File: config.mk
export PLATFORM = ihp-sg13g2
export DESIGN_NAME = ahb_bus_arbiter_flat
export DESIGN_NICKNAME = d
export VERILOG_FILES = /design/src/rtl/ahb_bus_arbiter_if.sv /design/src/rtl/ahb_bus_arbiter.sv /design/src/flat_wrapper.sv
export SDC_FILE = /design/constraint.sdc
export NUM_CORES = 1
export LEC_CHECK = 0
export ABC_AREA = 0
export BUFFER_PORTS_ARGS = -buffer_cell sg13g2_buf_1
export CAP_MARGIN = 20
export CORE_AREA = 20 20 83 86
export CTS_BUF_LIST = sg13g2_buf_16
export DETAILED_ROUTE_END_ITERATION = 8
export DIE_AREA = 0 0 103 106
export PLACE_DENSITY = 0.79
export SLEW_MARGIN = 20
export SYNTH_ARGS = -nofsm -noshare
export SYNTH_HDL_FRONTEND = slang
export SYNTH_SLANG_ARGS = --single-unit
File: constraint.sdc
create_clock -name HCLK -period 1.38 [get_ports HCLK]
set_input_delay 0.069 -clock HCLK [delete_from_list [all_inputs] [get_ports HCLK]]
set_output_delay 0.069 -clock HCLK [all_outputs]
set_load 0.1 [all_outputs]
File: src/rtl/ahb_bus_arbiter_if.sv
// Arbiter-side bundle of the shared AHB bus: manager requests, muxed owner control,
// bus handshake, and the grant/owner indices that steer the bus muxes.
interface ahb_bus_arbiter_if #(
    parameter int unsigned NUM_MGR = 4
);
    localparam int unsigned MW = $clog2(NUM_MGR);

    logic [NUM_MGR-1:0] req_i;
    logic [NUM_MGR-1:0] lock_i;
    logic [1:0]         HTRANS;
    logic [2:0]         HBURST;
    logic               HMASTLOCK;
    logic               HREADY;
    logic               HRESP;
    logic [NUM_MGR-1:0] grant_o;
    logic [MW-1:0]      HMASTER;
    logic [MW-1:0]      hmaster_data;
    logic               arb_busy_o;

    // Managers and bus fabric: drive requests and bus state, observe the grant.
    modport master (
        output req_i, lock_i, HTRANS, HBURST, HMASTLOCK, HREADY, HRESP,
        input  grant_o, HMASTER, hmaster_data, arb_busy_o
    );

    // Arbiter: observes requests and bus state, drives the grant.
    modport slave (
        input  req_i, lock_i, HTRANS, HBURST, HMASTLOCK, HREADY, HRESP,
        output grant_o, HMASTER, hmaster_data, arb_busy_o
    );
endinterface

File: src/rtl/ahb_bus_arbiter.sv
// ahb_bus_arbiter: shares one AHB bus among NUM_MGR managers with a registered
// one-hot grant. The grant only moves at legal transfer boundaries: never inside a
// defined-length burst or a locked sequence. Round-robin by default.
// Build option: define ARB_FIXED_PRIO_EN for fixed priority (lowest index wins).
module ahb_bus_arbiter #(
    parameter int unsigned NUM_MGR     = 4,
    parameter int unsigned DEFAULT_MGR = 0
) (
    input  logic             HCLK,
    input  logic             HRESETn,
    ahb_bus_arbiter_if.slave bus
);
    localparam int unsigned MW = $clog2(NUM_MGR);
    localparam int unsigned CW = 4;

    localparam logic [1:0] TR_IDLE   = 2'b00;
    localparam logic [1:0] TR_NONSEQ = 2'b10;
    localparam logic [1:0] TR_SEQ    = 2'b11;
    localparam logic [2:0] BR_SINGLE = 3'b000;

    localparam logic [MW-1:0]      DEF_IDX = MW'(DEFAULT_MGR);
    localparam logic [NUM_MGR-1:0] ONE     = NUM_MGR'(1);
    localparam logic [NUM_MGR-1:0] DEF_GNT = ONE << DEFAULT_MGR;

    typedef enum logic [1:0] {
        ST_PARK,
        ST_OWN,
        ST_BURST,
        ST_LOCKED
    } state_t;

    state_t             state;
    logic [CW-1:0]      beat_cnt;
    logic [MW-1:0]      owner;
    logic [MW-1:0]      data_owner;
    logic [NUM_MGR-1:0] grant;
    logic               busy;
`ifndef ARB_FIXED_PRIO_EN
    logic [MW-1:0]      rr;
`endif

    logic               accepted;
    logic               owner_req;
    logic               lock_go;
    logic               burst_go;
    logic               own_arb;
    logic               burst_end;
    logic               do_arb;
    logic [CW-1:0]      burst_len_m1;
    logic               win_any;
    logic [MW-1:0]      win_idx;
`ifndef ARB_FIXED_PRIO_EN
    int unsigned        cand;
`endif

    // Lock requests carry no priority; folded away so the port stays connected.
    logic               lock_unused;
    assign lock_unused = ^bus.lock_i;

    assign bus.grant_o      = grant;
    assign bus.HMASTER      = owner;
    assign bus.hmaster_data = data_owner;
    assign bus.arb_busy_o   = busy;

    // Transfer classification and arbitration-point detection for the current cycle.
    always_comb begin
        accepted  = bus.HREADY & (bus.HTRANS != TR_IDLE);
        owner_req = bus.req_i[owner];
        case (bus.HBURST[2:1])
            2'b01:   burst_len_m1 = CW'(3);
            2'b10:   burst_len_m1 = CW'(7);
            2'b11:   burst_len_m1 = CW'(15);
            default: burst_len_m1 = CW'(0);
        endcase
        lock_go   = accepted & bus.HMASTLOCK;
        burst_go  = accepted & (bus.HTRANS == TR_NONSEQ) & (bus.HBURST[2:1] != 2'b00);
        // Undefined-length INCR only yields on IDLE or a dropped request.
        own_arb   = (bus.HTRANS == TR_IDLE)
                  | (accepted & (bus.HBURST == BR_SINGLE))
                  | ~owner_req;
        // An ERROR completion cancels the burst just like its last beat.
        burst_end = bus.HRESP | ((bus.HTRANS == TR_SEQ) & (beat_cnt <= CW'(1)));
        case (state)
            ST_PARK:  do_arb = bus.HREADY & (|bus.req_i);
            ST_OWN:   do_arb = bus.HREADY & ~lock_go & ~burst_go & own_arb;
            ST_BURST: do_arb = bus.HREADY & burst_end;
            default:  do_arb = 1'b0;
        endcase
    end

`ifdef ARB_FIXED_PRIO_EN
    // Fixed priority: the lowest-indexed requester wins.
    always_comb begin
        win_any = 1'b0;
        win_idx = DEF_IDX;
        for (int k = int'(NUM_MGR) - 1; k >= 0; k--) begin
            if (bus.req_i[MW'(k)]) begin
                win_any = 1'b1;
                win_idx = MW'(k);
            end
        end
    end
`else
    // Round-robin: search from the manager after the last winner, wrapping.
    always_comb begin
        win_any = 1'b0;
        win_idx = DEF_IDX;
        cand    = 0;
        for (int unsigned k = 1; k <= NUM_MGR; k++) begin
            cand = 32'(rr) + k;
            if (cand >= NUM_MGR) begin
                cand = cand - NUM_MGR;
            end
            if (!win_any && bus.req_i[MW'(cand)]) begin
                win_any = 1'b1;
                win_idx = MW'(cand);
            end
        end
    end
`endif

    // Arbiter FSM; every change is qualified by HREADY so wait states freeze it.
    always_ff @(posedge HCLK or negedge HRESETn) begin
        if (!HRESETn) begin
            state      <= ST_PARK;
            beat_cnt   <= '0;
            owner      <= DEF_IDX;
            data_owner <= DEF_IDX;
            grant      <= DEF_GNT;
            busy       <= 1'b0;
`ifndef ARB_FIXED_PRIO_EN
            rr         <= DEF_IDX;
`endif
        end else if (bus.HREADY) begin
            data_owner <= owner;
            case (state)
                ST_OWN: begin
                    if (lock_go) begin
                        state <= ST_LOCKED;
                        busy  <= 1'b1;
                    end else if (burst_go) begin
                        state    <= ST_BURST;
                        beat_cnt <= burst_len_m1;
                        busy     <= 1'b1;
                    end
                end
                ST_BURST: begin
                    if (burst_end) begin
                        beat_cnt <= '0;
                    end else if (bus.HTRANS == TR_SEQ) begin
                        beat_cnt <= beat_cnt - CW'(1);
                    end
                end
                ST_LOCKED: begin
                    if ((bus.HTRANS == TR_IDLE) && !bus.HMASTLOCK) begin
                        state <= ST_OWN;
                        busy  <= 1'b0;
                    end
                end
                default: ;
            endcase
            if (do_arb) begin
                busy <= 1'b0;
                if (win_any) begin
                    state <= ST_OWN;
                    owner <= win_idx;
                    grant <= ONE << win_idx;
`ifndef ARB_FIXED_PRIO_EN
                    rr    <= win_idx;
`endif
                end else begin
                    state <= ST_PARK;
                    owner <= DEF_IDX;
                    grant <= DEF_GNT;
                end
            end
        end
    end

    // Grant stays one-hot and always names the HMASTER index.
    property p_grant_consistent;
        @(posedge HCLK) disable iff (!HRESETn)
            $onehot(grant) && (grant == (ONE << owner));
    endproperty
    a_grant_consistent: assert property (p_grant_consistent);

    // The grant is pinned while busy.
    property p_busy_matches_state;
        @(posedge HCLK) disable iff (!HRESETn)
            busy == ((state == ST_BURST) || (state == ST_LOCKED));
    endproperty
    a_busy_matches_state: assert property (p_busy_matches_state);

endmodule

File: src/flat_wrapper.sv
// flat-port wrapper written by rule: the top's interface ports become plain ports
module ahb_bus_arbiter_flat 
#(
    parameter int unsigned NUM_MGR     = 4,
    parameter int unsigned DEFAULT_MGR = 0
)
  (HCLK, HRESETn, bus_req_i, bus_lock_i, bus_HTRANS, bus_HBURST, bus_HMASTLOCK, bus_HREADY, bus_HRESP, bus_grant_o, bus_HMASTER, bus_hmaster_data, bus_arb_busy_o);
  ahb_bus_arbiter_if #(.NUM_MGR(NUM_MGR)) bus_i ();
  input  logic HCLK;
  input  logic HRESETn;
  input wire logic [$bits(bus_i.req_i)-1:0] bus_req_i;
  input wire logic [$bits(bus_i.lock_i)-1:0] bus_lock_i;
  input wire logic [$bits(bus_i.HTRANS)-1:0] bus_HTRANS;
  input wire logic [$bits(bus_i.HBURST)-1:0] bus_HBURST;
  input wire logic [$bits(bus_i.HMASTLOCK)-1:0] bus_HMASTLOCK;
  input wire logic [$bits(bus_i.HREADY)-1:0] bus_HREADY;
  input wire logic [$bits(bus_i.HRESP)-1:0] bus_HRESP;
  output wire logic [$bits(bus_i.grant_o)-1:0] bus_grant_o;
  output wire logic [$bits(bus_i.HMASTER)-1:0] bus_HMASTER;
  output wire logic [$bits(bus_i.hmaster_data)-1:0] bus_hmaster_data;
  output wire logic [$bits(bus_i.arb_busy_o)-1:0] bus_arb_busy_o;
  assign bus_i.req_i = bus_req_i;
  assign bus_i.lock_i = bus_lock_i;
  assign bus_i.HTRANS = bus_HTRANS;
  assign bus_i.HBURST = bus_HBURST;
  assign bus_i.HMASTLOCK = bus_HMASTLOCK;
  assign bus_i.HREADY = bus_HREADY;
  assign bus_i.HRESP = bus_HRESP;
  assign bus_grant_o = bus_i.grant_o;
  assign bus_HMASTER = bus_i.HMASTER;
  assign bus_hmaster_data = bus_i.hmaster_data;
  assign bus_arb_busy_o = bus_i.arb_busy_o;
  ahb_bus_arbiter #(.NUM_MGR(NUM_MGR), .DEFAULT_MGR(DEFAULT_MGR)) u_core (.HCLK(HCLK), .HRESETn(HRESETn), .bus(bus_i));
endmodule
Word level (Yosys, flattened, before mapping)
Cells that the tools add are included.

Multiplexer cells: 42. Reductions and logical operators: 20. Shifts and indexed selects: 1. Magnitude comparators: 10. Bitwise gates (word level): 17. Eq/ne operators: 13. Add/subtract/negate cells: 9.

Operators with widths (count): 2-bit 2-to-1 mux (13); 4-bit 2-to-1 mux (5); 2-bit by 3-bit less-than comparator with 1-bit output (second input constant) (5); 1-bit 2-to-1 mux (14); 2-bit equality test (second input constant) (6); 4-bit one-hot mux with 3 select lines (1); 1-bit AND (11); 1-bit binary-select mux with 2-bit select (5); 3-bit >= comparator (second input constant) (3); 4-bit one-hot mux with 2 select lines (1); 2-bit by 1-bit subtractor with 2-bit output (second input constant) (4); 2-bit by 2-bit adder with 3-bit output (second input constant) (2); 3-bit by 1-bit inequality test with 1-bit output (second input constant) (2); 2-bit nonzero test (3); 5-bit AND reduction (1); 2-bit by 3-bit adder with 4-bit output (second input constant) (1); 2-bit by 1-bit equality test with 1-bit output (second input constant) (2); 4-bit by 3-bit >= comparator with 1-bit output (second input constant) (1); 4-bit by 1-bit <= comparator with 1-bit output (second input constant) (1); 1-bit logical AND (4); 1-bit logical NOT (4); 2-bit logical NOT (2); 4-bit by 1-bit inequality test with 1-bit output (second input constant) (1); 2-bit one-hot mux with 2 select lines (1); 15 further kinds (19).

Output and inout bits: 9. Logic and storage cells: 119. Register bits: 17. Input bits: 18.

Logic depth before layout (Yosys ltp)
Depth after elaboration: 17. Gate-level depth with buffers: 6. Gate-level depth less buffers: 5.

Least setup slack after synthesis
No wires, ideal clock.

Path type: flip-flop to flip-flop. Start point: reg u_core.owner[0], in the netlist u_core.bus.HMASTER[0]. End point: reg u_core.owner[0], in the netlist u_core.bus.HMASTER[0]. Path buffers: 0. Clock period less this slack: 1498 ps. Library setup time: 125 ps. Arrival: 1373 ps. Slack: -118 ps. Stages on the path, launching flop included: 5. Data required time: 1255 ps. Cells stage by stage: dfrbpq_1 > mux4_1 > a221oi_1 > nor2_2 > mux2_1.

Cells in the longest elaborated chain, start to end: 7.

RTL lines: from (decl) (line ahb_bus_arbiter.sv:34) `logic [MW-1:0] owner;`; from (signal assigned) (line ahb_bus_arbiter.sv:166) `owner <= win_idx;`; 1-bit binary-select mux with 2-bit select (line ahb_bus_arbiter.sv:68) `owner_req = bus.req_i[owner];`; 1-bit 2-to-1 mux (implied by the code) (line ahb_bus_arbiter.sv:68); 1-bit NOT (line ahb_bus_arbiter.sv:80) `| ~owner_req;`; 1-bit OR (line ahb_bus_arbiter.sv:80); 1-bit AND (line ahb_bus_arbiter.sv:85) `ST_OWN: do_arb = bus.HREADY & ~lock_go & ~burst_go & own_arb;`; 1-bit one-hot mux with 3 select lines (line ahb_bus_arbiter.sv:83) `case (state)`; 2-bit AND reduction (no source line).

Every way passes these cells. The select of a mux whose other input is x is not followed. A chain may end at the register's enable or synchronous reset.

Final worst setup path
Start point: reg u_core.beat_cnt[1]. End point: reg u_core.owner[0], in the netlist u_core.bus.HMASTER[0].

Cells in the longest elaborated chain, start to end: 6.

RTL lines: from (decl) (line ahb_bus_arbiter.sv:33) `logic [CW-1:0] beat_cnt;`; from (signal assigned) (line ahb_bus_arbiter.sv:143) `beat_cnt <= burst_len_m1;`; from (signal assigned) (line ahb_bus_arbiter.sv:151) `beat_cnt <= beat_cnt - CW'(1);`; 4-bit by 1-bit <= comparator with 1-bit output (line ahb_bus_arbiter.sv:82) `burst_end = bus.HRESP | ((bus.HTRANS == TR_SEQ) & (beat_cnt <= CW'(1)));`; 1-bit AND (line ahb_bus_arbiter.sv:82); 1-bit OR (line ahb_bus_arbiter.sv:82); 1-bit AND (line ahb_bus_arbiter.sv:86) `ST_BURST: do_arb = bus.HREADY & burst_end;`; 1-bit one-hot mux with 3 select lines (line ahb_bus_arbiter.sv:83); 2-bit AND reduction (no source line).

Every way passes these cells.

==> out/qor.csv <==
metric,value,unit
Post-DRT Antenna Nets,0,
share of the synthesized area in the top cell type,41.4,%
Worst path top cell family by delay,simple AND/OR/NAND/NOR gates,
Netlist cell types,27,
crit-path cells,nor3_1 -> a21oi_1 -> nor3_1 -> nor2_2 -> mux2_1,
TNS Setup,0,ns
total track usage,4.69,%
final hold viol count,0,
mapped cell area,1890,um^2
Worst slew margin,83.0,%
Starting Density,50.2,%
Syn Inst Count,117,
Worst Tran Pin Value,0.427,ns
initial antenna violation count,0,
Post-CTS Setup Repair Bufs,0,
H-tree levels,2,
diode count,0,
gpl congestion,0.506,
Setup Skew,0.000611,ns
Crit Path Class,reg2reg,
Crit. End Element,flip-flop,
CTS sink count,16,
P per Cell Area,1190,nW/um^2
synthesis-to-finish area growth,20.5,%
wl on Metal2,2050,um
Max Cap Violations,0,
vias in the first global route,910,
Port-buffer cells,22,
WL Metal3,1340,um
"commonest non-fill, non-tap cells in the layout","buf_1 (28), dfrbpq_1 (15), a21oi_1 (13)",
"commonest non-fill, non-tap cell in the layout",buf_1,
Die Area,10900,um^2
width of the die,103,um
detailed placement HPWL,2720,um
share of layout cells above drive strength 1,7.28,%
clock-pin slew on the worst setup and hold paths,0.02,ns
Iter 0 DRT Violations,43,
# IOs,27,
largest net degree at the start of global routing,9,
max-fanout violation count,0,
CP required,1.39,ns
clock latency on the worst-skew pair,0.13,ns
critical path peak fanout,6,
"FF+latch count, synth",16,
FF-to-FF setup slack,0.16,ns
Yosys top cell by area,dfrbpq_1,
final-report setup violation count,0,
Die Y,106,um
f_max,821,MHz
Synth Warn #,1,
final instance area,2280,um^2
Tapcells,0,
Critical Path AT,1.23,ns
Post-Route WL,3420,um
status,finished clean,
FP Rows,16,
Synth Area per Inst,16.2,um^2
DP Area,2040,um^2
worst vdd ir,0.00473,V
Crit-path slowest cell,nor3_1,
Final Cycle Share,88.2,%
Slew Limit Fails,0,
"Largest stage delay, worst path",0.24,ns
total CTS buffers,5,
total grt overflow,0,
post-cts sizing count,0,
fillcell total,203,
Post-Syn Nets,135,
total core area,3770,um^2
sequential-to-total area share from yosys stat,41.4,%
TritonCTS clock tree,built,
Hold WS,0.200,ns
DRC,0,
Buf/Inv on CP,0,
Tmin final,1.22,ns
Lkg Pwr,0.108,uW
first-pass GRT wire length,5570,um
Metal4 wire length,33,um
CP most frequent cell,nor3_1,
CTS Buffer Depth,2,
Total Power,2720,uW
Vias/cell,6.09,
drt wl/cell,22.7,um
drt first pass iters,4,
Hold Path Class,in2async,
NumNets Final,168,
root buf cell,buf_16,
largest cells by area after synthesis,"dfrbpq_1 (41%), mux2_1 (7.7%), a21oi_1 (6.2%)",
startpoint types,flip-flop,
RSZ-0062 raised after global routing,no,
total number of vias,920,
CTS Hold Buffers Added,0,
==> report_power, final <==
| part | internal, uW | switching, uW |
|---|---|---|
| sequential | 922 | 118 |
| clock | 533 | 170 |
| combinational | 314 | 663 |
==> kinds of logic after synthesis <==
| group | synth area share, % |
|---|---|
| buffers and inverters | 5.75 |
| AOI/OAI and AO/OA | 18.4 |
| DFF | 41.4 |
| and+or+nand+nor | 22.7 |
| muxes | 11.8 |
==> path summary, 6_finish.rpt <==
path                                        from                         end  cells after the start
min reg2reg                u_core.bus.grant_o[3]       u_core.bus.grant_o[3]                      1
max reg2reg                   u_core.beat_cnt[1]       u_core.bus.HMASTER[0]                      5
min                                      HRESETn                u_core.rr[0]                      1
max                           u_core.beat_cnt[1]       u_core.bus.HMASTER[0]                      5
min in group HCLK                  bus_HBURST[1]          u_core.beat_cnt[3]                      4
max in group asynchronous                HRESETn  u_core.bus.hmaster_data[1]                      2
==> sequential cells by signal, indices dropped and copies added, names as in the netlist <==
signal and count:
u_core.bus.hmaster_data 2, u_core.beat_cnt 4, u_core.rr 2, u_core.bus.HMASTER 2, u_core.bus.grant_o 4, u_core.state 2
==> metrics by stage <==
stage	utilization [%]	std cells	setup WS, ns
after global placement	54.0	143	0.183
after detailed placement	54.0	143	0.161
final	60.5	151	0.163
after CTS	60.5	151	0.165
after floorplan	-	117	0.00781
after global routing	60.5	151	0.0540
==> metal layers <==
layer | vias up | global-route usage [%] | part of all wire (%)
Metal1 | 501 | - | -
Metal2 | 405 | 13.6 | 60
Metal3 | 14 | 6.29 | 39
Metal4 | 0 | 0 | 0.96
Metal5 | - | 0 | 0
==> final cells by class <==
type	count	area (um^2)	share of cell area (%)
clock buffers	5	227	9.94
repair buffers	28	203	8.90
multi-input cells	90	1000	43.9
inverters	9	49.0	2.15
clock inverters	3	16.3	0.715
flip-flops and latches	16	786	34.4
==> cell usage after synthesis <==
| cell type | n |
|---|---|
| a21o_1 | 7 |
| nor3_1 | 3 |
| a21oi_1 | 13 |
| nor2b_1 | 5 |
| nand4_1 | 2 |
| nor4_1 | 2 |
| or4_1 | 1 |
| buf_4 | 1 |
| a221oi_1 | 2 |
| inv_1 | 9 |
| and2_1 | 3 |
| nand2b_1 | 6 |
| nand3b_1 | 3 |
| or2_1 | 2 |
| nor2b_2 | 1 |
| or3_1 | 2 |
| mux2_2 | 2 |
| a22oi_1 | 2 |
| nand3_1 | 4 |
| buf_16 | 1 |
| mux4_1 | 1 |
| nor2_2 | 2 |
| nor2_1 | 5 |
| mux2_1 | 8 |
| dfrbpq_1 | 16 |
| nand2_1 | 4 |
| o21ai_1 | 10 |
No activity file was read; power rests on OpenSTA's default activity.
